This run uses the ASAP7 PDK with modified .lib files. The gates' delay, capacitance and power values were changed, so the results differ from those of the original ASAP7. The other PDK files (.lef, .gds, wire RC) are unchanged.

### src/rtl/ddr_axi_pkg.sv
// Shared definitions for the DDR AXI burst master.
// Contents: FSM state encoding, AXI burst/response/lock constants and the
// beat-size helper used to derive asize from the data width.
package ddr_axi_pkg;

  typedef enum logic [2:0] {
    IDLE  = 3'd0,
    ADDR  = 3'd1,
    WDATA = 3'd2,
    BRESP = 3'd3,
    RDATA = 3'd4
  } state_t;

  localparam logic [1:0] AXI_BURST_INCR  = 2'b01;
  localparam logic [1:0] AXI_RESP_OKAY   = 2'b00;
  localparam logic [1:0] AXI_LOCK_NORMAL = 2'b00;

  // AXI size encoding: log2 of bytes per beat (4 for 128-bit, 5 for 256-bit).
  function automatic logic [2:0] asize_from_dw(input int unsigned dw);
    return 3'($clog2(dw / 8));
  endfunction

endpackage

### src/rtl/ddr_beat_counter.sv
// Beat counter shared by the write and read data phases.
// Ports:
//   clk, rst  - clock and asynchronous active-high reset
//   clr       - zero the count (command capture)
//   inc       - one data handshake completed
//   len       - burst length minus one
//   last_c    - current beat is the final one (combinational)
module ddr_beat_counter (
  input  logic       clk,
  input  logic       rst,
  input  logic       clr,
  input  logic       inc,
  input  logic [7:0] len,
  output logic       last_c
);

  logic [7:0] count;

  // 8-bit count is enough: the compare against len=255 fires before any wrap.
  always_ff @(posedge clk or posedge rst) begin
    if (rst) begin
      count <= '0;
    end else if (clr) begin
      count <= '0;
    end else if (inc) begin
      count <= count + 8'd1;
    end
  end

  assign last_c = (count == len);

endmodule

### src/rtl/ddr_burst_master.sv
// Single-outstanding INCR burst initiator for the combined-address-channel
// DDR AXI port. A command (write/read, address, length) is captured in IDLE,
// issued on the A channel, then data is passed straight through between the
// local streams and the W/R channels until the last beat; writes finish on B.
// Ports:
//   mem_clk, reset                 - clock, asynchronous active-high reset
//   cmd_*                          - command request/accept
//   wr_* / rd_*                    - local write source / read sink streams
//   a*_0, w*_0, r*_0, b*_0         - DDR AXI port (initiator side)
//   done                           - one-cycle pulse when a burst completes
//   err                            - sticky error (ID/response/rlast mismatch)
// Build option: define DDR_MASTER_TIMEOUT_EN to add a response watchdog that
// abandons a stalled burst after TIMEOUT_CYC idle cycles and flags err.
module ddr_burst_master
  import ddr_axi_pkg::*;
#(
  parameter int unsigned DW          = 128,
  parameter int unsigned AW          = 32,
  parameter logic [7:0]  MASTER_ID   = 8'h00,
  parameter int unsigned TIMEOUT_CYC = 1024
) (
  input  logic            mem_clk,
  input  logic            reset,
  input  logic            cmd_valid,
  output logic            cmd_ready,
  input  logic            cmd_write,
  input  logic [AW-1:0]   cmd_addr,
  input  logic [7:0]      cmd_len,
  input  logic [DW-1:0]   wr_data,
  input  logic [DW/8-1:0] wr_strb,
  input  logic            wr_valid,
  output logic            wr_ready,
  output logic [DW-1:0]   rd_data,
  output logic            rd_last,
  output logic            rd_valid,
  input  logic            rd_ready,
  output logic [7:0]      aid_0,
  output logic [31:0]     aaddr_0,
  output logic [7:0]      alen_0,
  output logic [2:0]      asize_0,
  output logic [1:0]      aburst_0,
  output logic [1:0]      alock_0,
  output logic            avalid_0,
  input  logic            aready_0,
  output logic            atype_0,
  output logic [7:0]      wid_0,
  output logic [DW-1:0]   wdata_0,
  output logic [DW/8-1:0] wstrb_0,
  output logic            wlast_0,
  output logic            wvalid_0,
  input  logic            wready_0,
  input  logic [7:0]      rid_0,
  input  logic [DW-1:0]   rdata_0,
  input  logic            rlast_0,
  input  logic            rvalid_0,
  output logic            rready_0,
  input  logic [1:0]      rresp_0,
  input  logic [7:0]      bid_0,
  input  logic            bvalid_0,
  output logic            bready_0,
  output logic            done,
  output logic            err
);

  localparam logic [2:0]  ASIZE     = asize_from_dw(DW);
  localparam logic [31:0] ADDR_MASK = ~((32'd1 << ASIZE) - 32'd1);

  // Elaboration-time parameter sanity.
  if (!(DW == 128 || DW == 256)) begin : g_bad_dw
    $error("ddr_burst_master: DW must be 128 or 256");
  end
  if (AW > 32 || AW == 0) begin : g_bad_aw
    $error("ddr_burst_master: AW must be 1..32");
  end
  if (TIMEOUT_CYC == 0 || TIMEOUT_CYC > 65535) begin : g_bad_tmo
    $error("ddr_burst_master: TIMEOUT_CYC must fit the 16-bit watchdog");
  end

  state_t state, state_d;

  logic cap_cmd, cnt_clr, cnt_inc, cnt_last;
  logic done_d, err_d, cmd_ready_d, avalid_d, bready_d;
  logic a_hs, w_hs, b_hs, r_hs;
  logic tmo_hit;

  // Constant A/W channel fields.
  assign aid_0    = MASTER_ID;
  assign wid_0    = MASTER_ID;
  assign asize_0  = ASIZE;
  assign aburst_0 = AXI_BURST_INCR;
  assign alock_0  = AXI_LOCK_NORMAL;

  // Data buses pass through; only the valid/ready pair is gated by state.
  assign wdata_0 = wr_data;
  assign wstrb_0 = wr_strb;
  assign rd_data = rdata_0;

  assign a_hs = (state == ADDR)  && avalid_0 && aready_0;
  assign w_hs = (state == WDATA) && wr_valid && wready_0;
  assign b_hs = (state == BRESP) && bvalid_0 && bready_0;
  assign r_hs = (state == RDATA) && rvalid_0 && rd_ready;

  ddr_beat_counter u_beat_counter (
    .clk    (mem_clk),
    .rst    (reset),
    .clr    (cnt_clr),
    .inc    (cnt_inc),
    .len    (alen_0),
    .last_c (cnt_last)
  );

`ifdef DDR_MASTER_TIMEOUT_EN
  logic [15:0] tmo_cnt;
  logic        hs_any;

  assign hs_any  = a_hs || w_hs || b_hs || r_hs;
  assign tmo_hit = (state != IDLE) && (tmo_cnt == 16'(TIMEOUT_CYC));

  // Watchdog restarts on every state change and every handshake.
  always_ff @(posedge mem_clk or posedge reset) begin
    if (reset) begin
      tmo_cnt <= '0;
    end else if (state == IDLE || state_d != state || hs_any) begin
      tmo_cnt <= '0;
    end else begin
      tmo_cnt <= tmo_cnt + 16'd1;
    end
  end
`else
  assign tmo_hit = 1'b0;
`endif

  // State register.
  always_ff @(posedge mem_clk or posedge reset) begin
    if (reset) begin
      state <= IDLE;
    end else begin
      state <= state_d;
    end
  end

  // Next state, pass-through handshakes and next values of registered outputs.
  always_comb begin
    state_d  = state;
    cap_cmd  = 1'b0;
    cnt_clr  = 1'b0;
    cnt_inc  = 1'b0;
    done_d   = 1'b0;
    err_d    = err;
    wvalid_0 = 1'b0;
    wr_ready = 1'b0;
    wlast_0  = 1'b0;
    rd_valid = 1'b0;
    rready_0 = 1'b0;
    rd_last  = 1'b0;

    case (state)
      IDLE: begin
        if (cmd_valid && cmd_ready) begin
          cap_cmd = 1'b1;
          cnt_clr = 1'b1;
          state_d = ADDR;
        end
      end
      ADDR: begin
        if (a_hs) begin
          state_d = atype_0 ? WDATA : RDATA;
        end
      end
      WDATA: begin
        wvalid_0 = wr_valid;
        wr_ready = wready_0;
        wlast_0  = cnt_last;
        if (w_hs) begin
          cnt_inc = 1'b1;
          if (cnt_last) begin
            state_d = BRESP;
          end
        end
      end
      BRESP: begin
        if (b_hs) begin
          if (bid_0 != MASTER_ID) begin
            err_d = 1'b1;
          end
          done_d  = 1'b1;
          state_d = IDLE;
        end
      end
      RDATA: begin
        rd_valid = rvalid_0;
        rready_0 = rd_ready;
        rd_last  = cnt_last;
        if (r_hs) begin
          cnt_inc = 1'b1;
          if (rresp_0 != AXI_RESP_OKAY || rid_0 != MASTER_ID || rlast_0 != cnt_last) begin
            err_d = 1'b1;
          end
          // Completion follows our own count; a bad rlast_0 only flags err.
          if (cnt_last) begin
            done_d  = 1'b1;
            state_d = IDLE;
          end
        end
      end
      default: state_d = IDLE;
    endcase

    // Abandon a stalled burst: no done pulse, all handshakes dropped.
    if (tmo_hit) begin
      state_d  = IDLE;
      err_d    = 1'b1;
      done_d   = 1'b0;
      cnt_inc  = 1'b0;
      wvalid_0 = 1'b0;
      wr_ready = 1'b0;
      rd_valid = 1'b0;
      rready_0 = 1'b0;
    end

    cmd_ready_d = (state_d == IDLE);
    avalid_d    = (state_d == ADDR);
    bready_d    = (state_d == BRESP);
  end

  // Registered outputs and captured command.
  always_ff @(posedge mem_clk or posedge reset) begin
    if (reset) begin
      cmd_ready <= 1'b0;
      avalid_0  <= 1'b0;
      bready_0  <= 1'b0;
      aaddr_0   <= '0;
      alen_0    <= '0;
      atype_0   <= 1'b0;
      done      <= 1'b0;
      err       <= 1'b0;
    end else begin
      cmd_ready <= cmd_ready_d;
      avalid_0  <= avalid_d;
      bready_0  <= bready_d;
      done      <= done_d;
      err       <= err_d;
      if (cap_cmd) begin
        aaddr_0 <= 32'(cmd_addr) & ADDR_MASK;
        alen_0  <= cmd_len;
        atype_0 <= cmd_write;
      end
    end
  end

endmodule

### config.mk
export PLATFORM = asap7
export DESIGN_NAME = ddr_burst_master
export DESIGN_NICKNAME = d
export VERILOG_FILES = /design/src/rtl/ddr_axi_pkg.sv /design/src/rtl/ddr_beat_counter.sv /design/src/rtl/ddr_burst_master.sv
export SDC_FILE = /design/constraint.sdc
export NUM_CORES = 1
export LEC_CHECK = 0
export BC_NLDM_LIB_FILES = /design/modified/asap7sc7p5t_AO_RVT_FF_nldm_211120.lib /design/modified/asap7sc7p5t_INVBUF_RVT_FF_nldm_220122.lib /design/modified/asap7sc7p5t_OA_RVT_FF_nldm_211120.lib /design/modified/asap7sc7p5t_SIMPLE_RVT_FF_nldm_211120.lib /design/modified/asap7sc7p5t_SEQ_RVT_FF_nldm_220123.lib
export BUFFER_PORTS_ARGS = -buffer_cell BUFx2_ASAP7_75t_R
export CAP_MARGIN = 25
export CORE_AREA = 1 1 22.8 23
export CORNER = BC
export CTS_CLUSTER_DIAMETER = 50
export DETAILED_ROUTE_END_ITERATION = 7
export DIE_AREA = 0 0 23.8 24
export HOLD_SLACK_MARGIN = 12.0
export PLACE_DENSITY = 0.41
export SLEW_MARGIN = 40
export SYNTH_ARGS = -nofsm -noshare
export SYNTH_HDL_FRONTEND = slang
export SYNTH_SLANG_ARGS = --single-unit
### constraint.sdc
# times in ps, capacitances in fF
create_clock -name mem_clk -period 150 [get_ports mem_clk]
set_clock_uncertainty 10 [all_clocks]
set_input_delay 30 -clock mem_clk [delete_from_list [all_inputs] [get_ports mem_clk]]
set_output_delay 30 -clock mem_clk [all_outputs]
set_load 5 [all_outputs]
### asap7_excerpts/config.mk
# From asap7/config.mk (excerpt)
# A value set with ?= is a default, which the design's own settings replace.
export DONT_USE_CELLS          = *x1p*_ASAP7* *xp*_ASAP7*
export DONT_USE_CELLS          += SDF* ICG*
export IO_PLACER_H             ?= M4
export IO_PLACER_V             ?= M5
export MIN_ROUTING_LAYER       ?= M2
export MIN_CLK_ROUTING_LAYER   ?= M4
export MAX_ROUTING_LAYER       ?= M7
### asap7_excerpts/tech.lef
# From asap7/lef/asap7_tech_1x_201209.lef (excerpt)
LAYER M1
  TYPE ROUTING ;
  DIRECTION VERTICAL ;
  PITCH 0.036 ;
  WIDTH 0.018 ;
END M1
LAYER M2
  TYPE ROUTING ;
  DIRECTION HORIZONTAL ;
  WIDTH 0.018 ;
  PITCH 0.045 0.036 ;
END M2
LAYER M3
  TYPE ROUTING ;
  DIRECTION VERTICAL ;
  PITCH 0.036 ;
  WIDTH 0.018 ;
END M3
LAYER M4
  TYPE ROUTING ;
  DIRECTION HORIZONTAL ;
  PITCH 0.048 ;
  WIDTH 0.024 ;
END M4
LAYER M5
  TYPE ROUTING ;
  DIRECTION VERTICAL ;
  PITCH 0.048 ;
  WIDTH 0.024 ;
END M5
LAYER M6
  TYPE ROUTING ;
  DIRECTION HORIZONTAL ;
  PITCH 0.064 ;
  WIDTH 0.032 ;
END M6
LAYER M7
  TYPE ROUTING ;
  DIRECTION VERTICAL ;
  PITCH 0.064 ;
  WIDTH 0.032 ;
  TYPE ROUTING ;
  DIRECTION VERTICAL ;
END M7
# From asap7/lef/asap7sc7p5t_28_R_1x_220121a.lef (excerpt)
SITE asap7sc7p5t
  CLASS CORE ;
  SIZE 0.054 BY 0.270 ;
END asap7sc7p5t
### asap7_excerpts/setRC.tcl
# From asap7/setRC.tcl (excerpt)
# Resistance in kohm and capacitance in fF, per um of wire. Final timing uses extracted values instead.
set_layer_rc -layer M2 -resistance 4.62311E-02 -capacitance 1.84542E-01
set_layer_rc -layer M3 -resistance 3.63251E-02 -capacitance 1.53955E-01
set_layer_rc -layer M4 -resistance 2.03083E-02 -capacitance 1.89434E-01
set_layer_rc -layer M5 -resistance 1.93005E-02 -capacitance 1.71593E-01
set_layer_rc -layer M6 -resistance 1.18619E-02 -capacitance 1.76146E-01
set_layer_rc -layer M7 -resistance 1.25311E-02 -capacitance 1.47030E-01
set_wire_rc -signal -resistance 3.23151E-02 -capacitance 1.73323E-01
set_wire_rc -clock -resistance 5.13971E-02 -capacitance 1.44549E-01
### asap7_excerpts/modified/cells.lib
/* Modified .lib (not the original ASAP7 values) */
/* Excerpt of the modified library that the flow read. Cells: for some kinds of gate, the type with
   the most total area after synthesis of the first run. Some cells of the worst setup path after
   synthesis of the first run are included. Delay tables are given for some arcs of that path, cut
   to the rows and columns near its slews and loads. Further tables are examples, with their first
   few index points only. Units and nominal conditions, the same in each file, are given once. Other
   cells, attributes and tables are omitted. */
/* /design/modified/asap7sc7p5t_AO_RVT_FF_nldm_211120.lib (modified) */
library (asap7sc7p5t_AO_RVT_FF_nldm_211120) {
  delay_model : table_lookup;
  capacitive_load_unit (1,ff);
  leakage_power_unit : "1pW";
  time_unit : "1ps";
  voltage_unit : "1V";
  input_threshold_pct_fall : 50;
  input_threshold_pct_rise : 50;
  nom_voltage : 0.77;
  output_threshold_pct_fall : 50;
  output_threshold_pct_rise : 50;
  slew_lower_threshold_pct_fall : 10;
  slew_lower_threshold_pct_rise : 10;
  slew_upper_threshold_pct_fall : 90;
  slew_upper_threshold_pct_rise : 90;
  lu_table_template (delay_template_7x7_x1) {
    variable_1 : input_net_transition;
    variable_2 : total_output_net_capacitance;
  }
  cell (AO21x1_ASAP7_75t_R) {
    area : 0.08748;
    leakage_power () {
      value : 113.181;
    }
    pin (Y) {
      direction : output;
      function : "(A1 * A2) + (B)";
      max_capacitance : 46.08;
      timing () {
        related_pin : "A1";
        timing_sense : positive_unate;
        timing_type : combinational;
        cell_rise (delay_template_7x7_x1) {
          index_1 ("5, 10");
          index_2 ("0.72, 1.44, 2.88");
          values ( \
            "8.4908, 10.0572, 12.8628", \
            "9.09537, 10.6643, 13.4662" \
          );
        }
      }
    }
    pin (A1) {
      direction : input;
      capacitance : 0.682009;
      rise_capacitance : 0.682009;
      fall_capacitance : 0.672757;
    }
    pin (A2) {
      direction : input;
      capacitance : 0.69759;
      rise_capacitance : 0.69759;
      fall_capacitance : 0.697401;
    }
    pin (B) {
      direction : input;
      capacitance : 0.697909;
      rise_capacitance : 0.6895;
      fall_capacitance : 0.697909;
    }
  }
}
/* /design/modified/asap7sc7p5t_INVBUF_RVT_FF_nldm_220122.lib (modified) */
library (asap7sc7p5t_INVBUF_RVT_FF_nldm_211120) {
  lu_table_template (delay_template_7x7_x1) {
    variable_1 : input_net_transition;
    variable_2 : total_output_net_capacitance;
  }
  power_lut_template (power_template_7x7_x1) {
    variable_1 : input_transition_time;
    variable_2 : total_output_net_capacitance;
  }
  cell (BUFx2_ASAP7_75t_R) {
    area : 0.0729;
    leakage_power () {
      value : 109.593;
    }
    pin (Y) {
      direction : output;
      function : "A";
      max_capacitance : 92.16;
      timing () {
        related_pin : "A";
        timing_sense : positive_unate;
        timing_type : combinational;
        cell_rise (delay_template_7x7_x1) {
          index_1 ("5, 10");
          index_2 ("1.44, 2.88, 5.76");
          values ( \
            "8.21312, 9.69331, 12.318", \
            "9.2, 10.6764, 13.3027" \
          );
        }
      }
      internal_power () {
        related_pin : "A";
        rise_power (power_template_7x7_x1) {
          index_1 ("5, 10");
          index_2 ("1.44, 2.88");
          values ( \
            "0.220801, 0.230877", \
            "0.214192, 0.222966" \
          );
        }
      }
    }
    pin (A) {
      direction : input;
      capacitance : 0.600124;
      rise_capacitance : 0.600124;
      fall_capacitance : 0.599774;
    }
  }
  cell (INVx1_ASAP7_75t_R) {
    area : 0.04374;
    leakage_power () {
      value : 36.8563;
    }
    pin (Y) {
      direction : output;
      function : "!A";
      max_capacitance : 46.08;
      timing () {
        related_pin : "A";
        timing_sense : negative_unate;
        timing_type : combinational;
        cell_rise (delay_template_7x7_x1) {
          index_1 ("20, 40");
          index_2 ("2.88, 5.76");
          values ( \
            "11.7342, 17.2849", \
            "15.6517, 22.3443" \
          );
        }
      }
    }
    pin (A) {
      direction : input;
      capacitance : 0.758925;
      rise_capacitance : 0.758883;
      fall_capacitance : 0.758925;
    }
  }
}
/* /design/modified/asap7sc7p5t_OA_RVT_FF_nldm_211120.lib (modified) */
library (asap7sc7p5t_OA_RVT_FF_nldm_211120) {
  lu_table_template (delay_template_7x7_x1) {
    variable_1 : input_net_transition;
    variable_2 : total_output_net_capacitance;
  }
  power_lut_template (power_template_7x7_x1) {
    variable_1 : input_transition_time;
    variable_2 : total_output_net_capacitance;
  }
  cell (OA211x2_ASAP7_75t_R) {
    area : 0.11664;
    pin (Y) {
      direction : output;
      function : "(A1 * B * C) + (A2 * B * C)";
      max_capacitance : 92.16;
      timing () {
        related_pin : "A1";
        timing_sense : positive_unate;
        timing_type : combinational;
        cell_rise (delay_template_7x7_x1) {
          index_1 ("20, 40");
          index_2 ("1.44, 2.88");
          values ( \
            "24.9228, 27.9507", \
            "29.6815, 32.7515" \
          );
        }
      }
    }
    pin (A1) {
      direction : input;
      capacitance : 0.562813;
      rise_capacitance : 0.558105;
      fall_capacitance : 0.562813;
    }
    pin (A2) {
      direction : input;
      capacitance : 0.593236;
      rise_capacitance : 0.59287;
      fall_capacitance : 0.593236;
    }
    pin (B) {
      direction : input;
      capacitance : 0.454498;
      rise_capacitance : 0.454498;
      fall_capacitance : 0.447503;
    }
    pin (C) {
      direction : input;
      capacitance : 0.465151;
      rise_capacitance : 0.465151;
      fall_capacitance : 0.456708;
    }
  }
  cell (OA21x2_ASAP7_75t_R) {
    area : 0.10206;
    leakage_power () {
      value : 208.372;
    }
    pin (Y) {
      direction : output;
      function : "(A1 * B) + (A2 * B)";
      max_capacitance : 92.16;
      internal_power () {
        related_pin : "B";
        when : "(!A1 * A2)";
        rise_power (power_template_7x7_x1) {
          index_1 ("5, 10, 20");
          index_2 ("1.44, 2.88");
          values ( \
            "0.252054, 0.263718", \
            "0.245205, 0.256095", \
            "0.239684, 0.247477" \
          );
        }
      }
    }
    pin (A1) {
      direction : input;
      capacitance : 0.643091;
      rise_capacitance : 0.634525;
      fall_capacitance : 0.643091;
    }
    pin (A2) {
      direction : input;
      capacitance : 0.67443;
      rise_capacitance : 0.67443;
      fall_capacitance : 0.674358;
    }
    pin (B) {
      direction : input;
      capacitance : 0.661774;
      rise_capacitance : 0.661774;
      fall_capacitance : 0.654422;
    }
  }
}
/* /design/modified/asap7sc7p5t_SIMPLE_RVT_FF_nldm_211120.lib (modified) */
library (asap7sc7p5t_SIMPLE_RVT_FF_nldm_250407) {
  lu_table_template (delay_template_7x7) {
    variable_1 : input_net_transition;
    variable_2 : total_output_net_capacitance;
  }
  cell (AND2x2_ASAP7_75t_R) {
    area : 0.08748;
    cell_leakage_power : 178.21;
    leakage_power () {
      value : 178.21;
    }
    pin (Y) {
      direction : output;
      function : "(A * B)";
      max_capacitance : 92.16;
      timing () {
        related_pin : "B";
        timing_sense : positive_unate;
        timing_type : combinational;
        cell_rise (delay_template_7x7) {
          index_1 ("5, 10, 20");
          index_2 ("1.44, 2.88");
          values ( \
            "8.73156, 10.2384", \
            "9.60444, 11.1047", \
            "11.2044, 12.7039" \
          );
        }
      }
    }
    pin (A) {
      direction : input;
      capacitance : 0.559872;
      rise_capacitance : 0.559872;
      fall_capacitance : 0.548694;
    }
    pin (B) {
      direction : input;
      capacitance : 0.571241;
      rise_capacitance : 0.570378;
      fall_capacitance : 0.571241;
    }
  }
  cell (AND5x1_ASAP7_75t_R) {
    area : 0.11664;
    pin (Y) {
      direction : output;
      function : "(A * B * C * D * E)";
      max_capacitance : 368.64;
      timing () {
        related_pin : "B";
        timing_sense : positive_unate;
        timing_type : combinational;
        cell_rise (delay_template_7x7) {
          index_1 ("10, 20");
          index_2 ("5.76, 11.52");
          values ( \
            "24.8876, 34.4402", \
            "26.0831, 35.6438" \
          );
        }
      }
    }
    pin (A) {
      direction : input;
      capacitance : 0.560123;
      rise_capacitance : 0.558275;
      fall_capacitance : 0.560123;
    }
    pin (B) {
      direction : input;
      capacitance : 0.515829;
      rise_capacitance : 0.515829;
      fall_capacitance : 0.505799;
    }
    pin (C) {
      direction : input;
      capacitance : 0.51443;
      rise_capacitance : 0.51443;
      fall_capacitance : 0.503506;
    }
    pin (D) {
      direction : input;
      capacitance : 0.514111;
      rise_capacitance : 0.514111;
      fall_capacitance : 0.502588;
    }
    pin (E) {
      direction : input;
      capacitance : 0.554801;
      rise_capacitance : 0.554801;
      fall_capacitance : 0.542418;
    }
  }
  cell (NAND2x1_ASAP7_75t_R) {
    area : 0.08748;
    cell_leakage_power : 116.106;
    leakage_power () {
      value : 116.106;
    }
    pin (Y) {
      direction : output;
      function : "(!A) + (!B)";
      max_capacitance : 46.08;
      timing () {
        related_pin : "A";
        timing_sense : negative_unate;
        timing_type : combinational;
        cell_rise (delay_template_7x7) {
          index_1 ("5, 10, 20");
          index_2 ("0.72, 1.44, 2.88");
          values ( \
            "5.04071, 6.34218, 8.87204", \
            "6.10609, 7.41533, 9.96242", \
            "7.9913, 9.54908, 12.1966" \
          );
        }
      }
    }
    pin (A) {
      direction : input;
      capacitance : 1.3703;
      rise_capacitance : 1.3703;
      fall_capacitance : 1.32754;
    }
    pin (B) {
      direction : input;
      capacitance : 1.3723;
      rise_capacitance : 1.37025;
      fall_capacitance : 1.3723;
    }
  }
  cell (NOR2x1_ASAP7_75t_R) {
    area : 0.08748;
    cell_leakage_power : 42.6618;
    leakage_power () {
      value : 42.6618;
    }
    pin (Y) {
      direction : output;
      function : "(!A * !B)";
      max_capacitance : 46.08;
      timing () {
        related_pin : "A";
        timing_sense : negative_unate;
        timing_type : combinational;
        cell_rise (delay_template_7x7) {
          index_1 ("5, 10");
          index_2 ("0.72, 1.44, 2.88");
          values ( \
            "7.89409, 10.0919, 14.3906", \
            "9.31204, 11.58, 15.9002" \
          );
        }
      }
    }
    pin (A) {
      direction : input;
      capacitance : 1.15481;
      rise_capacitance : 1.11592;
      fall_capacitance : 1.15481;
    }
    pin (B) {
      direction : input;
      capacitance : 1.17044;
      rise_capacitance : 1.17044;
      fall_capacitance : 1.16836;
    }
  }
  cell (OR2x2_ASAP7_75t_R) {
    area : 0.08748;
    cell_leakage_power : 190.102;
    leakage_power () {
      value : 190.102;
    }
    pin (Y) {
      direction : output;
      function : "(A) + (B)";
      max_capacitance : 92.16;
      timing () {
        related_pin : "A";
        timing_sense : positive_unate;
        timing_type : combinational;
        cell_rise (delay_template_7x7) {
          index_1 ("5, 10, 20");
          index_2 ("1.44, 2.88, 5.76");
          values ( \
            "10.4271, 12.1465, 15.1775", \
            "11.5664, 13.2813, 16.318", \
            "13.7137, 15.4286, 18.4572" \
          );
        }
      }
    }
    pin (A) {
      direction : input;
      capacitance : 0.597084;
      rise_capacitance : 0.583971;
      fall_capacitance : 0.597084;
    }
    pin (B) {
      direction : input;
      capacitance : 0.594924;
      rise_capacitance : 0.594924;
      fall_capacitance : 0.59433;
    }
  }
  cell (TIEHIx1_ASAP7_75t_R) {
    area : 0.04374;
    cell_leakage_power : 1.47889;
    leakage_power () {
      value : 1.47889;
    }
    pin (H) {
      direction : output;
      function : "1";
    }
  }
  cell (XNOR2x2_ASAP7_75t_R) {
    area : 0.16038;
    cell_leakage_power : 231.548;
    leakage_power () {
      value : 231.548;
    }
    pin (Y) {
      direction : output;
      function : "(A * B) + (!A * !B)";
      max_capacitance : 92.16;
      timing () {
        related_pin : "B";
        timing_sense : non_unate;
        timing_type : combinational;
        cell_rise (delay_template_7x7) {
          index_1 ("5, 10");
          index_2 ("1.44, 2.88");
          values ( \
            "20.8888, 23.2301", \
            "22.4004, 24.7345" \
          );
        }
      }
    }
    pin (A) {
      direction : input;
      capacitance : 1.00648;
      rise_capacitance : 1.00052;
      fall_capacitance : 1.00648;
    }
    pin (B) {
      direction : input;
      capacitance : 0.943336;
      rise_capacitance : 0.943336;
      fall_capacitance : 0.853942;
    }
  }
}
/* /design/modified/asap7sc7p5t_SEQ_RVT_FF_nldm_220123.lib (modified) */
library (asap7sc7p5t_SEQ_RVT_FF_nldm_220123) {
  lu_table_template (delay_template_7x7) {
    variable_1 : input_net_transition;
    variable_2 : total_output_net_capacitance;
  }
  power_lut_template (passive_power_template_7x1) {
    variable_1 : input_transition_time;
  }
  cell (DFFASRHQNx1_ASAP7_75t_R) {
    area : 0.37908;
    leakage_power () {
      value : 326.047;
    }
    pin (QN) {
      direction : output;
      function : "IQN";
      max_capacitance : 46.08;
      timing () {
        related_pin : "CLK";
        timing_sense : non_unate;
        timing_type : rising_edge;
        cell_fall (delay_template_7x7) {
          index_1 ("5, 10, 20");
          index_2 ("2.88, 5.76, 11.52");
          values ( \
            "44.4188, 53.5704, 68.3294", \
            "45.8798, 55.0287, 69.7871", \
            "48.5441, 57.6935, 72.4494" \
          );
        }
      }
    }
    pin (CLK) {
      direction : input;
      capacitance : 0.493089;
      rise_capacitance : 0.493089;
      fall_capacitance : 0.492899;
      internal_power () {
        when : "(!D * !RESETN * !SETN * !QN)";
        rise_power (passive_power_template_7x1) {
          index_1 ("5, 10, 20");
          values ( \
            "0.26091, 0.257135, 0.253478" \
          );
        }
      }
    }
    pin (D) {
      direction : input;
      capacitance : 0.61096;
      rise_capacitance : 0.61096;
      fall_capacitance : 0.608101;
    }
    pin (RESETN) {
      direction : input;
      capacitance : 0.786851;
      rise_capacitance : 0.786851;
      fall_capacitance : 0.784297;
    }
    pin (SETN) {
      direction : input;
      capacitance : 1.14117;
      rise_capacitance : 1.13887;
      fall_capacitance : 1.14117;
    }
    ff (IQN,IQNN) {
      clear : "!SETN";
      clocked_on : "CLK";
      next_state : "!D";
      preset : "!RESETN";
    }
  }
}
(results with the modified .lib)
Cells and area after synthesis of the first run, for the excerpt's cell types --
Cells by type:
- BUFx2 | count 309, total area 22.526 sq um
- DFFASRHQNx1 | count 53, total area 20.091 sq um
- OA21x2 | count 40, total area 4.082 sq um
- OR2x2 | count 37, total area 3.237 sq um
- INVx1 | count 55, total area 2.406 sq um
- XNOR2x2 | count 15, total area 2.406 sq um
- AND2x2 | count 17, total area 1.487 sq um
- OA211x2 | count 6, total area 0.700 sq um
- AND5x1 | count 5, total area 0.583 sq um
- NOR2x1 | count 4, total area 0.350 sq um
- AO21x1 | count 3, total area 0.262 sq um
- NAND2x1 | count 2, total area 0.175 sq um
- TIEHIx1 | count 1, total area 0.044 sq um
- other types (15) | count 29, total area 3.047 sq um
- all cells | count 576, total area 61.396 sq um

Cell delays on the worst setup path before layout of the first run --
No wires, ideal clock.
Launch: path type register -> register, clock arrival at the launching flip-flop 0.0 ps
Arcs:
- DFFASRHQNx1 | timing arc CLK->QN, transitions rise->fall, input transition 0.0 ps, output load 5.10 fF, arc delay 50.0 ps, arrival at the output 50.0 ps
- INVx1 | timing arc A->Y, transitions fall->rise, input transition 35.5 ps, output load 2.97 fF, arc delay 15.0 ps, arrival at the output 65.0 ps
- AND5x1 | timing arc B->Y, transitions rise->rise, input transition 18.9 ps, output load 6.54 fF, arc delay 27.2 ps, arrival at the output 92.2 ps
- OA211x2 | timing arc A1->Y, transitions rise->rise, input transition 27.5 ps, output load 0.94 fF, arc delay 25.6 ps, arrival at the output 117.9 ps
- XNOR2x2 | timing arc B->Y, transitions rise->rise, input transition 9.5 ps, output load 0.57 fF, arc delay 20.8 ps, arrival at the output 138.7 ps
- AND2x2 | timing arc B->Y, transitions rise->rise, input transition 7.0 ps, output load 0.61 fF, arc delay 8.2 ps, arrival at the output 146.9 ps
End of the path: arrival time 146.9 ps, required time 126.3 ps, path slack -20.6 ps

(results with the modified .lib)
==> load_flow_metrics.sql, run 1 <==
INSERT INTO impl_metrics (metric_group, metric, value, unit) VALUES
('detailed_routing', 'drtAntennaViolNets', '0', ''),
('detailed_routing', 'detail_route.vias_per_cell', '5.62', ''),
('final_layout', 'fin_nets', '905', ''),
('yosys', 'average_instance_area_after_synthesis', '0.107', 'sq um'),
('yosys', 'synth-seq-area-share', '32.7', '%'),
('sta', 'slew_violations', '0', ''),
('floorplanning', 'die_h', '24', 'um'),
('yosys', 'main_combinational_cell_family_by_area_after_synthesis', 'buffers and inverters', ''),
('sta', 'maxClockFrequency', '5.33', 'GHz'),
('clock_tree', 'worst_skew_pair.late_latency', '26', 'ps'),
('detailed_routing', 'vias', '4088', ''),
('yosys', 'post_synthesis_cell_type_count', '28', ''),
('yosys', 'area_fraction_in_and_or_nand_and_nor_cells_after_synthesis', '12.3', '%'),
('power', 'netSwitchingFraction', '40.4', '%'),
('detailed_routing', 'routed_wire_length_per_instance', '2.48', 'um'),
('grt', 'grt_use_total', '3.66', '%'),
('status', 'violations', 'setup timing', ''),
('power', 'pwr-share-clk', '13.9', '%'),
('placement', 'routabilityCongestion', '0.503', ''),
('grt', 'number_of_global_route_vias_before_repair', '4104', ''),
('worst_setup_path', 'timing.rr.start', 'state[0]$_DFF_PP0_', ''),
('sta', 'grt_setup_unrepaired', 'yes', ''),
('detailed_routing', 'routed_wirelength', '1800', 'um'),
('sta', 'tightest_slew', '65.8', 'ps'),
('yosys', 'post_synth_main_area_contributors', 'BUFx2 37%, DFFASRHQNx1 33%, OA21x2 6.6%, OR2x2 5.3%, INVx1 3.9%', ''),
('sta', 'timing.final.setup_violations', '47', ''),
('worst_setup_path', 'cp-startpoint', 'alen_0[2]$_DFFE_PP0P_', ''),
('power', 'netSwitchingPower', '1.06', 'mW'),
('placement', 'dpl_worst_slack', '-12.6', 'ps'),
('worst_setup_path', 'crit_path_end_kind', 'output port', ''),
('hold_path', 'timing.hold.worst.start', 'aready_0', ''),
('yosys', 'synthesis.yosys.warnings', '1', ''),
('floorplanning', 'initial_utilization', '12.9', '%'),
('status', 'run_status', 'finished with violations', ''),
('yosys', 'netlist_instances', '576', ''),
('clock_tree', 'clk_pin_slew', '12', 'ps'),
('floorplanning', 'row_count', '81', ''),
('power', 'sequentialPowerShare', '29.8', '%'),
('clock_tree', 'cts_inserted_buffers', '5', ''),
('floorplanning', 'dieWidth', '23.8', 'um'),
('floorplanning', 'design.core.area', '476', 'sq um'),
('yosys', 'post-synth-top-count-cell', 'BUFx2', ''),
('clock_tree', 'cts_max_level', '2', ''),
('grt', 'grt_first_pass_wirelength', '2470', 'um'),
('clock_tree', 'maximum_clock_path_buffer_count', '2', ''),
('clock_tree', 'cts_tree', 'done', ''),
('worst_setup_path', 'crit_arrival', '148', 'ps'),
('final_layout', 'drive_gt1_share', '61.6', '%'),
('sta', 'final.min_clock_period', '188', 'ps'),
('power', 'internal_pwr_total', '1.56', 'mW'),
('detailed_routing', 'detail_route.drc_violations', '0', ''),
('sta', 'final.setup.worst_slack', '-37.7', 'ps'),
('sta', 'hold_viol', '0', ''),
('yosys', 'synth-adder-area-share', '0', '%'),
('power', 'power-per-cell-area', '38900', 'nW/um^2'),
('detailed_routing', 'number_of_detailed_route_iterations_in_the_first_pass', '2', ''),
('power', 'power.share.combinational', '56.3', '%'),
('clock_tree', 'cts_sinks', '53', ''),
('yosys', 'netlist.top_cell.by_area', 'BUFx2', ''),
('floorplanning', 'top_level_ports', '688', ''),
('worst_setup_path', 'timing_worst_setup_path_type', 'reg -> out', ''),
('yosys', 'synth_compound_gate_area_share', '9.88', '%'),
('grt', 'grt_max_degree', '23', ''),
('yosys', 'ys_ff_latch', '53', ''),
('hold_path', 'worst_hold_path_type', 'in -> reg', ''),
('final_layout', 'final_design_area_no_fill', '67.5', 'sq um'),
('power', 'power_leakage', '60.2', 'nW'),
('sta', 'timing.final.crit_share', '125', '%'),
('final_layout', 'area.growth.synth_to_final', '9.97', '%'),
('run', 'cap_viol_max_count', '0', ''),
('detailed_routing', 'drt_first_iter_violations', '32', '');
state kept, by name, indices dropped and copies added (netlist names), 3 cells and up:
register / count
alen_0: 8
u_beat_counter.count: 8
state: 3
aaddr_0: 28
final timing paths:
path,cells after the start,end
setup / recovery,5,rd_last
hold / removal,4,cmd_ready$_DFF_PP0_
setup reg to reg,5,u_beat_counter.count[3]$_DFFE_PP0P_
hold reg to reg,2,aaddr_0[8]$_DFFE_PP0P_
max in group asynchronous,5,state[1]$_DFF_PP0_
min in group asynchronous,4,u_beat_counter.count[1]$_DFFE_PP0P_
power by group through the flow:
stage / clock network, mW / logic [mW] / registers (mW)
after floorplan: 0 / 1.40 / 0.790
after global placement: 0 / 1.44 / 0.788
after detailed placement: 0 / 1.44 / 0.786
after CTS: 0.387 / 1.48 / 0.783
after global routing: 0.403 / 1.54 / 0.795
final: 0.365 / 1.48 / 0.781
placed cells by master (no fill, tap or decap), types with 14 or more instances in the layout:
cell type | synthesis | final
TIEHIx1 | 1 | 55
BUFx6f | 1 | 19
DFFASRHQNx1 | 53 | 53
AND2x2 | 17 | 14
BUFx2 | 309 | 146
OA21x2 | 40 | 40
OR2x2 | 37 | 37
XNOR2x2 | 15 | 15
TIELOx1 | 1 | 25
INVx1 | 55 | 53
BUFx3 | 0 | 41
timing repair:
item,4_1_cts,5_1_grt
hold endpoints to repair,44,0
pin swaps,18,13
gates cloned,6,0
hold buffers,39,0
setup buffers,12,7
endpoints found under the setup margin,54,55
gates resized for setup,43,16
routing by layer:
metal | wire (um) | global-route usage (%) | vias to the layer above
M2 | 535 | 6.04 | 1850
M5 | 247 | 2.54 | 194
M6 | 114 | 2.56 | 8
M3 | 644 | 5.73 | 270
M1 | - | - | 1367
M4 | 254 | 2.57 | 399
M7 | 8 | 0.126 | -
stage by stage:
step | hold WS, ps | util (%) | std cells
5_1_grt | 13.7 | 14.2 | 727
4_1_cts | 13.1 | 13.9 | 720
3_5_place_dp | 32.5 | 12.4 | 655
3_3_place_gp | 32.9 | 12.4 | 655
2_1_floorplan | 28.9 | - | 654
6_report | 15.9 | 14.2 | 727
area by class of cell:
cell class / count / area [sq um]
inverter: 57 / 2.58
tie: 80 / 3.50
timing repair buffer: 212 / 18.3
multi-input combinational: 155 / 17.2
clock buffer: 6 / 0.948
fill: 1922 / 408
clock inverter: 2 / 0.160
sequential: 53 / 20.1
tap: 162 / 4.72
worst max-delay path, stage by stage (launching register included):
cell	delay, ps
DFFASRHQNx1	43
XNOR2x2	24
AND4x1	14
AND5x2	18
AND2x2	11
BUFx6f	8
kinds of logic (layout without fill, tap and decap cells):
group,Yosys count,in the layout
and+or+nand+nor,83,84
AOI/OAI and AO/OA,56,56
xor gates and xnor gates,15,15
DFF,53,53
other,2,80
buffers and inverters,367,277
Power figures use the tool's default switching activity.
==> inputs of run 2 (changes only) <==
--- a/config.mk
+++ b/config.mk
@@ -8,14 +8,16 @@
 export BC_NLDM_LIB_FILES = /design/modified/asap7sc7p5t_AO_RVT_FF_nldm_211120.lib /design/modified/asap7sc7p5t_INVBUF_RVT_FF_nldm_220122.lib /design/modified/asap7sc7p5t_OA_RVT_FF_nldm_211120.lib /design/modified/asap7sc7p5t_SIMPLE_RVT_FF_nldm_211120.lib /design/modified/asap7sc7p5t_SEQ_RVT_FF_nldm_220123.lib
 export BUFFER_PORTS_ARGS = -buffer_cell BUFx2_ASAP7_75t_R
 export CAP_MARGIN = 25
-export CORE_AREA = 1 1 22.8 23
+export CORE_AREA = 1 1 22.3 22.5
 export CORNER = BC
 export CTS_CLUSTER_DIAMETER = 50
 export DETAILED_ROUTE_END_ITERATION = 7
-export DIE_AREA = 0 0 23.8 24
+export DIE_AREA = 0 0 23.3 23.5
 export HOLD_SLACK_MARGIN = 12.0
 export PLACE_DENSITY = 0.41
 export SLEW_MARGIN = 40
 export SYNTH_ARGS = -nofsm -noshare
 export SYNTH_HDL_FRONTEND = slang
+export SYNTH_HIERARCHICAL = 1
+export SYNTH_MINIMUM_KEEP_SIZE = 0
 export SYNTH_SLANG_ARGS = --single-unit
==> constraint.sdc (replaced) <==
# times in ps, capacitances in fF
create_clock -name mem_clk -period 200 [get_ports mem_clk]
set_clock_uncertainty 10 [all_clocks]
set_input_delay 40 -clock mem_clk [delete_from_list [all_inputs] [get_ports mem_clk]]
set_output_delay 40 -clock mem_clk [all_outputs]
set_load 5 [all_outputs]
(results with the modified .lib)
==> load_flow_metrics.sql, run 2 <==
INSERT INTO impl_metrics (metric_group, metric, value, unit) VALUES
('yosys', 'ys_ff_latch', '53', ''),
('worst_setup_path', 'worst-path-max-fanout', '5', ''),
('sta', 'tightest_slew', '56.1', 'ps'),
('yosys', 'synthesis.yosys.warnings', '33', ''),
('detailed_routing', 'detail_route.vias_per_cell', '5.94', ''),
('sta', 'timing.final.crit_share', '105', '%'),
('yosys', 'synth_commonest_cells', '303 x BUFx2, 53 x DFFASRHQNx1, 50 x INVx1', ''),
('final_layout', 'fillers', '1857', ''),
('sta', 'setup-tns-final', '-18.6', 'ps'),
('final_layout', 'utilization_after_layout', '13.1', '%'),
('placement', 'dp_hpwl', '1480', 'um'),
('final_layout', 'largest_register_ffs', '28', ''),
('yosys', 'post-synth-top-count-cell', 'BUFx2', ''),
('power', 'power-per-cell-area', '38900', 'nW/um^2'),
('worst_setup_path', 'crit_arrival', '160', 'ps'),
('final_layout', 'diodes', '0', ''),
('grt', 'grt_max_degree', '24', ''),
('yosys', 'synthFlopType', 'DFFASRHQNx1', ''),
('clock_tree', 'maximum_clock_path_buffer_count', '2', ''),
('yosys', 'post_synth_main_area_contributors', 'BUFx2 36%, DFFASRHQNx1 33%, OA21x2 6.7%, NAND2x1 5.9%, INVx1 3.6%', ''),
('detailed_routing', 'drt-m2-wl', '489', 'um'),
('sta', 'slew_violations', '0', ''),
('final_layout', 'area.growth.synth_to_final', '-2.35', '%'),
('worst_setup_path', 'timing_worst_setup_path_type', 'reg -> out', ''),
('clock_tree', 'cts_tree', 'done', ''),
('clock_tree', 'cts_inserted_buffers', '5', ''),
('sta', 'final.setup.worst_slack', '-10.0', 'ps'),
('final_layout', 'seq_area', '20.1', 'sq um'),
('detailed_routing', 'm3RoutedLength', '578', 'um'),
('floorplanning', 'die_h', '23.5', 'um'),
('detailed_routing', 'wl_m4', '250', 'um'),
('grt', 'grt_first_pass_wirelength', '2380', 'um'),
('sta', 'timing.final.setup_violations', '3', ''),
('final_layout', 'drive_gt1_share', '46.8', '%'),
('final_layout', 'fin_nets', '829', ''),
('final_layout', 'most_common_library_cell_in_the_layout_ignoring_fill_and_taps', 'BUFx2', ''),
('power', 'ir_drop', '6.05', 'mV'),
('clock_tree', 'worst_skew_pair.late_latency', '26', 'ps'),
('power', 'fin_total_pwr', '2.31', 'mW'),
('yosys', 'post_synthesis_cell_type_count', '35', ''),
('run', 'cap_viol_max_count', '0', ''),
('final_layout', 'layout.cells.most_common_list', '112 x BUFx2, 55 x TIEHIx1, 53 x DFFASRHQNx1', ''),
('detailed_routing', 'drt_first_iter_violations', '34', ''),
('sta', 'hold_viol', '0', ''),
('sta', 'relSlewSlack', '82.5', '%'),
('floorplanning', 'design.core.area', '453', 'sq um'),
('power', 'power_leakage', '45.4', 'nW'),
('grt', 'grt_use_total', '3.81', '%'),
('yosys', 'async_reset_ff_share', '100', '%'),
('detailed_routing', 'drtAntennaViolNets', '0', ''),
('clock_tree', 'cts.root.buffer_cell', 'BUFx8', ''),
('final_layout', 'layout_top_registers', 'aaddr_0: 28 flops, alen_0: 8 flops, u_beat_counter/count: 8 flops', ''),
('status', 'run_status', 'finished with violations', ''),
('grt', 'number_of_global_route_vias_before_repair', '3735', ''),
('floorplanning', 'row_count', '79', ''),
('floorplanning', 'top_level_ports', '688', ''),
('yosys', 'synthesis.area', '60.8', 'sq um'),
('detailed_routing', 'vias', '3840', ''),
('clock_tree', 'cts_max_level', '2', ''),
('worst_setup_path', 'critical_path.startpoint_type', 'flip-flop', ''),
('floorplanning', 'design.die.area', '548', 'sq um'),
('final_layout', 'top_register', 'aaddr_0', ''),
('sta', 'maxClockFrequency', '4.76', 'GHz'),
('status', 'violations', 'setup timing', ''),
('detailed_routing', 'number_of_detailed_route_iterations_in_the_first_pass', '4', ''),
('yosys', 'netlist_instances', '566', ''),
('floorplanning', 'initial_utilization', '13.4', '%'),
('yosys', 'synth-seq-area-share', '33.1', '%'),
('clock_tree', 'cts_sinks', '53', ''),
('sta', 'final.min_clock_period', '210', 'ps'),
('detailed_routing', 'routed_wire_length_per_instance', '2.76', 'um'),
('yosys', 'netlist.top_cell.by_area', 'BUFx2', ''),
('detailed_routing', 'routed_wirelength', '1780', 'um'),
('sta', 'grt_setup_unrepaired', 'yes', ''),
('placement', 'port-buffer-count', '112', ''),
('yosys', 'synthDominantCellAreaShare', '36.3', '%'),
('clock_tree', 'clk_pin_slew', '12', 'ps'),
('final_layout', 'area_used_by_multi_input_combinational_logic', '15.7', 'sq um'),
('worst_setup_path', 'worstPathRequired', '150', 'ps'),
('hold_path', 'worst_hold_path_type', 'in -> reg', ''),
('grt', 'gr-total-overflow', '0', ''),
('worst_setup_path', 'crit_path_end_kind', 'output port', ''),
('floorplanning', 'dieWidth', '23.3', 'um'),
('yosys', 'average_instance_area_after_synthesis', '0.107', 'sq um'),
('placement', 'routabilityCongestion', '0.523', ''),
('sta', 'finalHoldWorstSlack', '14.7', 'ps'),
('detailed_routing', 'detail_route.drc_violations', '0', '');
[run 2: cell count changes in the layout (fill, tap and decap cells not counted), moves of 11 or more]
cell	change
AND3x1	+11
BUFx6f	-11
XNOR2x2	-14
XOR2x2	+11
BUFx2	-34
BUFx3	-15
NAND2x1	+39
OR2x2	-36
[run 2: cell families (layout without fill, tap and decap cells)]
group | count (synthesis) | after routing | synth area share, %
buffers and inverters | 361 | 207 | 41.3
DFF | 53 | 53 | 33.1
xor gates and xnor gates | 12 | 12 | 3.17
and+or+nand+nor | 84 | 84 | 12.8
other | 3 | 80 | 0.216
AOI/OAI and AO/OA | 53 | 53 | 9.52
[run 2: report_power, final]
group          internal (mW)  switching [mW]  leakage (nW)
combinational          0.624           0.736          33.2
clock                  0.161           0.153          1.50
sequential             0.496           0.138          10.7
total                   1.28            1.03          45.4
[run 2: critical path, stage by stage (launching register included)]
cell and delay, ps:
DFFASRHQNx1 44, INVx2 7, XOR2x2 24, AND4x1 13, AND5x2 15, BUFx6f 9, AND3x1 10, BUFx3 10
[run 2: timing repair]
item	CTS	global route
hold endpoints to repair	9	0
cloned	0	0
hold buffers	2	0
endpoints found under the setup margin	2	3
gates resized for setup	5	0
pin swaps	3	1
setup buffers	3	0
[run 2: layout make-up]
| type | count | area share (%) |
|---|---|---|
| Sequential cell | 53 | 33.8 |
| Clock inverter | 2 | 0.270 |
| Tie cell | 80 | 5.90 |
| Timing Repair Buffer | 146 | 19.6 |
| Multi-Input combinational cell | 149 | 26.5 |
| Tap cell | 158 | 7.76 |
| Clock buffer | 6 | 2.01 |
| Inverter | 53 | 4.15 |
[run 2: through the flow]
| step | cell area [sq um] | std cells | worst slack [ps] |
|---|---|---|---|
| 6_report | 59.4 | 647 | -10.0 |
| 5_1_grt | 59.4 | 647 | -17.4 |
| 4_1_cts | 59.4 | 647 | -12.8 |
| 3_5_place_dp | 57.4 | 634 | 2.94 |
| 3_3_place_gp | 57.4 | 634 | 3.98 |
| 2_1_floorplan | 64.5 | 643 | -2.29 |
[run 2: layer usage]
layer  vias to the layer above  part of all wire, %  global-route usage, %
M1                        1219                    -                      -
M4                         471                   14                   2.48
M3                         240                   32                   5.29
M2                        1706                   27                   5.98
M7                           -                  3.0                  0.976
M5                         190                   17                   3.74
M6                          14                  5.9                   2.32
[run 2: worst paths after layout]
check                                   startpoint                             endpoint  slack [ps]  depth (start not counted)
max                          alen_0[7]$_DFFE_PP0P_                              wlast_0         -10                          7
min in group asynchronous                    reset  u_beat_counter/count[7]$_DFFE_PP0P_          15                          3
max reg2reg                  alen_0[3]$_DFFE_PP0P_                      err$_DFFE_PP0P_          -2                          9
max in group asynchronous                    reset              aaddr_0[20]$_DFFE_PP0P_         121                          4
min reg2reg                aaddr_0[18]$_DFFE_PP0P_              aaddr_0[18]$_DFFE_PP0P_          35                          2
min                                    cmd_addr[8]               aaddr_0[8]$_DFFE_PP0P_          15                          2
==> inputs of run 3 (changes only) <==
--- a/config.mk
+++ b/config.mk
@@ -10,6 +10,7 @@
 export CAP_MARGIN = 25
 export CORE_AREA = 1 1 22.3 22.5
 export CORNER = BC
+export CTS_BUF_LIST = BUFx16f_ASAP7_75t_R
 export CTS_CLUSTER_DIAMETER = 50
 export DETAILED_ROUTE_END_ITERATION = 7
 export DIE_AREA = 0 0 23.3 23.5
(results with the modified .lib)
==> load_flow_metrics.sql, run 3 (synthesis results as in run 2) <==
INSERT INTO impl_metrics (metric_group, metric, value, unit) VALUES
('status', 'run_status', 'finished with violations', ''),
('status', 'violations', 'setup timing', ''),
('power', 'power-per-cell-area', '40700', 'nW/um^2'),
('sta', 'finalHoldWorstSlack', '17.3', 'ps'),
('floorplanning', 'row_count', '79', ''),
('sta', 'grt_setup_unrepaired', 'yes', ''),
('hold_path', 'worst_hold_path_type', 'in -> reg', ''),
('sta', 'slew_violations', '0', ''),
('detailed_routing', 'detail_route.drc_violations', '0', ''),
('sta', 'hold_viol', '0', ''),
('final_layout', 'layout_top_registers', 'aaddr_0: 28 flops, alen_0: 8 flops, u_beat_counter/count: 8 flops', ''),
('final_layout', 'layout.cells.most_common_list', '111 x BUFx2, 55 x TIEHIx1, 53 x DFFASRHQNx1', ''),
('clock_tree', 'cts.root.buffer_cell', 'BUFx16f', ''),
('final_layout', 'utilization_after_layout', '13.3', '%'),
('final_layout', 'area.growth.synth_to_final', '-1.27', '%'),
('detailed_routing', 'detail_route.vias_per_cell', '5.98', ''),
('clock_tree', 'worst_skew_pair.late_latency', '23', 'ps'),
('clock_tree', 'cts_tree', 'done', ''),
('floorplanning', 'top_level_ports', '688', ''),
('grt', 'grt_max_degree', '24', ''),
('floorplanning', 'design.core.area', '453', 'sq um'),
('worst_setup_path', 'cpPeakStageDelay', '43', 'ps'),
('power', 'ir_drop', '7.16', 'mV'),
('run', 'cap_viol_max_count', '0', ''),
('worst_setup_path', 'worstPathRequired', '150', 'ps'),
('clock_tree', 'clk_pin_slew', '8', 'ps'),
('final_layout', 'top_register', 'aaddr_0', ''),
('sta', 'relSlewSlack', '82.5', '%'),
('worst_setup_path', 'worst-path-max-fanout', '5', ''),
('final_layout', 'drive_gt1_share', '46.7', '%'),
('floorplanning', 'design.die.area', '548', 'sq um'),
('sta', 'timing.final.crit_share', '103', '%'),
('final_layout', 'diodes', '0', ''),
('clock_tree', 'cts_sinks', '53', ''),
('grt', 'grt_use_total', '3.81', '%'),
('floorplanning', 'die_h', '23.5', 'um'),
('sta', 'tightest_slew', '56.1', 'ps'),
('detailed_routing', 'routed_wirelength', '1790', 'um'),
('worst_setup_path', 'cpLargestDelayFamily', 'flip-flops', ''),
('final_layout', 'largest_register_ffs', '28', ''),
('sta', 'setup-tns-final', '-11.0', 'ps'),
('placement', 'routabilityCongestion', '0.523', ''),
('worst_setup_path', 'critical_path.n_buffers_inverters', '3', ''),
('clock_tree', 'cts_max_level', '2', ''),
('sta', 'timing.final.setup_violations', '3', ''),
('placement', 'dp_hpwl', '1480', 'um'),
('detailed_routing', 'routed_wire_length_per_instance', '2.76', 'um'),
('grt', 'number_of_global_route_vias_before_repair', '3740', ''),
('placement', 'port-buffer-count', '112', ''),
('clock_tree', 'maximum_clock_path_buffer_count', '2', ''),
('floorplanning', 'dieWidth', '23.3', 'um'),
('sta', 'final.setup.worst_slack', '-6.42', 'ps'),
('final_layout', 'fin_nets', '828', ''),
('clock_tree', 'cts_inserted_buffers', '5', ''),
('detailed_routing', 'vias', '3862', ''),
('sta', 'maxClockFrequency', '4.84', 'GHz'),
('detailed_routing', 'drtAntennaViolNets', '0', ''),
('grt', 'gr-total-overflow', '0', ''),
('sta', 'final.min_clock_period', '206', 'ps'),
('detailed_routing', 'drt_first_iter_violations', '36', ''),
('worst_setup_path', 'crit_arrival', '156', 'ps'),
('worst_setup_path', 'cpMaxStageDelayCell', 'DFFASRHQNx1', ''),
('worst_setup_path', 'timing_worst_setup_path_type', 'reg -> out', ''),
('worst_setup_path', 'crit_chain', 'INVx2 -> XOR2x2 -> AND4x1 -> AND5x2 -> BUFx6f -> AND3x1 -> BUFx3', ''),
('grt', 'grt_first_pass_wirelength', '2380', 'um'),
('final_layout', 'most_common_library_cell_in_the_layout_ignoring_fill_and_taps', 'BUFx2', ''),
('power', 'power_leakage', '46.5', 'nW'),
('floorplanning', 'initial_utilization', '13.4', '%'),
('worst_setup_path', 'critical_path.startpoint_type', 'flip-flop', ''),
('detailed_routing', 'number_of_detailed_route_iterations_in_the_first_pass', '2', ''),
('worst_setup_path', 'crit_path_end_kind', 'output port', '');
## run 3: changes by cell type in the layout (fill, tap and decap cells not counted), sizes merged
| cell | delta |
|---|---|
| BUF | -1 |
## run 3: metrics by stage
stage / std cells / power (mW) / setup WS, ps / instance area (sq um)
2_1_floorplan: 643 / 1.93 / -2.29 / 64.5
6_report: 646 / 2.44 / -6.42 / 60.0
3_3_place_gp: 634 / 2.01 / 3.98 / 57.4
5_1_grt: 646 / 2.55 / -13.9 / 60.0
3_5_place_dp: 634 / 2.01 / 2.94 / 57.4
4_1_cts: 646 / 2.48 / -9.54 / 60.0
## run 3: final cells by class
cell class,instances,area [sq um]
tie,80,3.50
clock inverter,2,0.160
tap,158,4.61
sequential,53,20.1
inverter,53,2.46
fill,1855,393
multi-input combinational,149,15.7
clock buffer,6,1.92
timing repair buffer,145,11.5
## run 3: worst paths after layout
check                                   startpoint                                   to  slack, ps  depth (start not counted)
setup / recovery             alen_0[7]$_DFFE_PP0P_                              wlast_0         -6                          7
hold / removal                            bvalid_0                       done$_DFF_PP0_         17                          2
setup reg to reg             alen_0[3]$_DFFE_PP0P_                      err$_DFFE_PP0P_         -2                          9
hold reg to reg            aaddr_0[18]$_DFFE_PP0P_              aaddr_0[18]$_DFFE_PP0P_         35                          2
max in group asynchronous                    reset              aaddr_0[20]$_DFFE_PP0P_        117                          4
min in group asynchronous                    reset  u_beat_counter/count[7]$_DFFE_PP0P_         19                          3
## run 3: what timing repair did
item | in CTS | in global routing
pin swaps | 3 | 1
endpoints found under the setup margin | 2 | 3
gates resized for setup | 5 | 0
endpoints found under the hold margin | 8 | 0
setup buffers | 3 | 0
hold buffers | 1 | 0
## run 3: power breakdown
group | switching (mW) | total, mW | internal, mW | leakage [nW]
sequential | 0.138 | 0.635 | 0.497 | 10.7
clock | 0.172 | 0.446 | 0.273 | 2.59
combinational | 0.736 | 1.36 | 0.624 | 33.2
total | 1.05 | 2.44 | 1.39 | 46.5
## run 3: metal layers
layer / GRT usage (%) / routed length [um] / vias to the layer above
M7: 0.976 / 53 / -
M6: 2.32 / 106 / 14
M5: 3.78 / 306 / 188
M4: 2.48 / 249 / 471
M3: 5.28 / 578 / 249
M2: 5.95 / 491 / 1723
M1: - / - / 1217
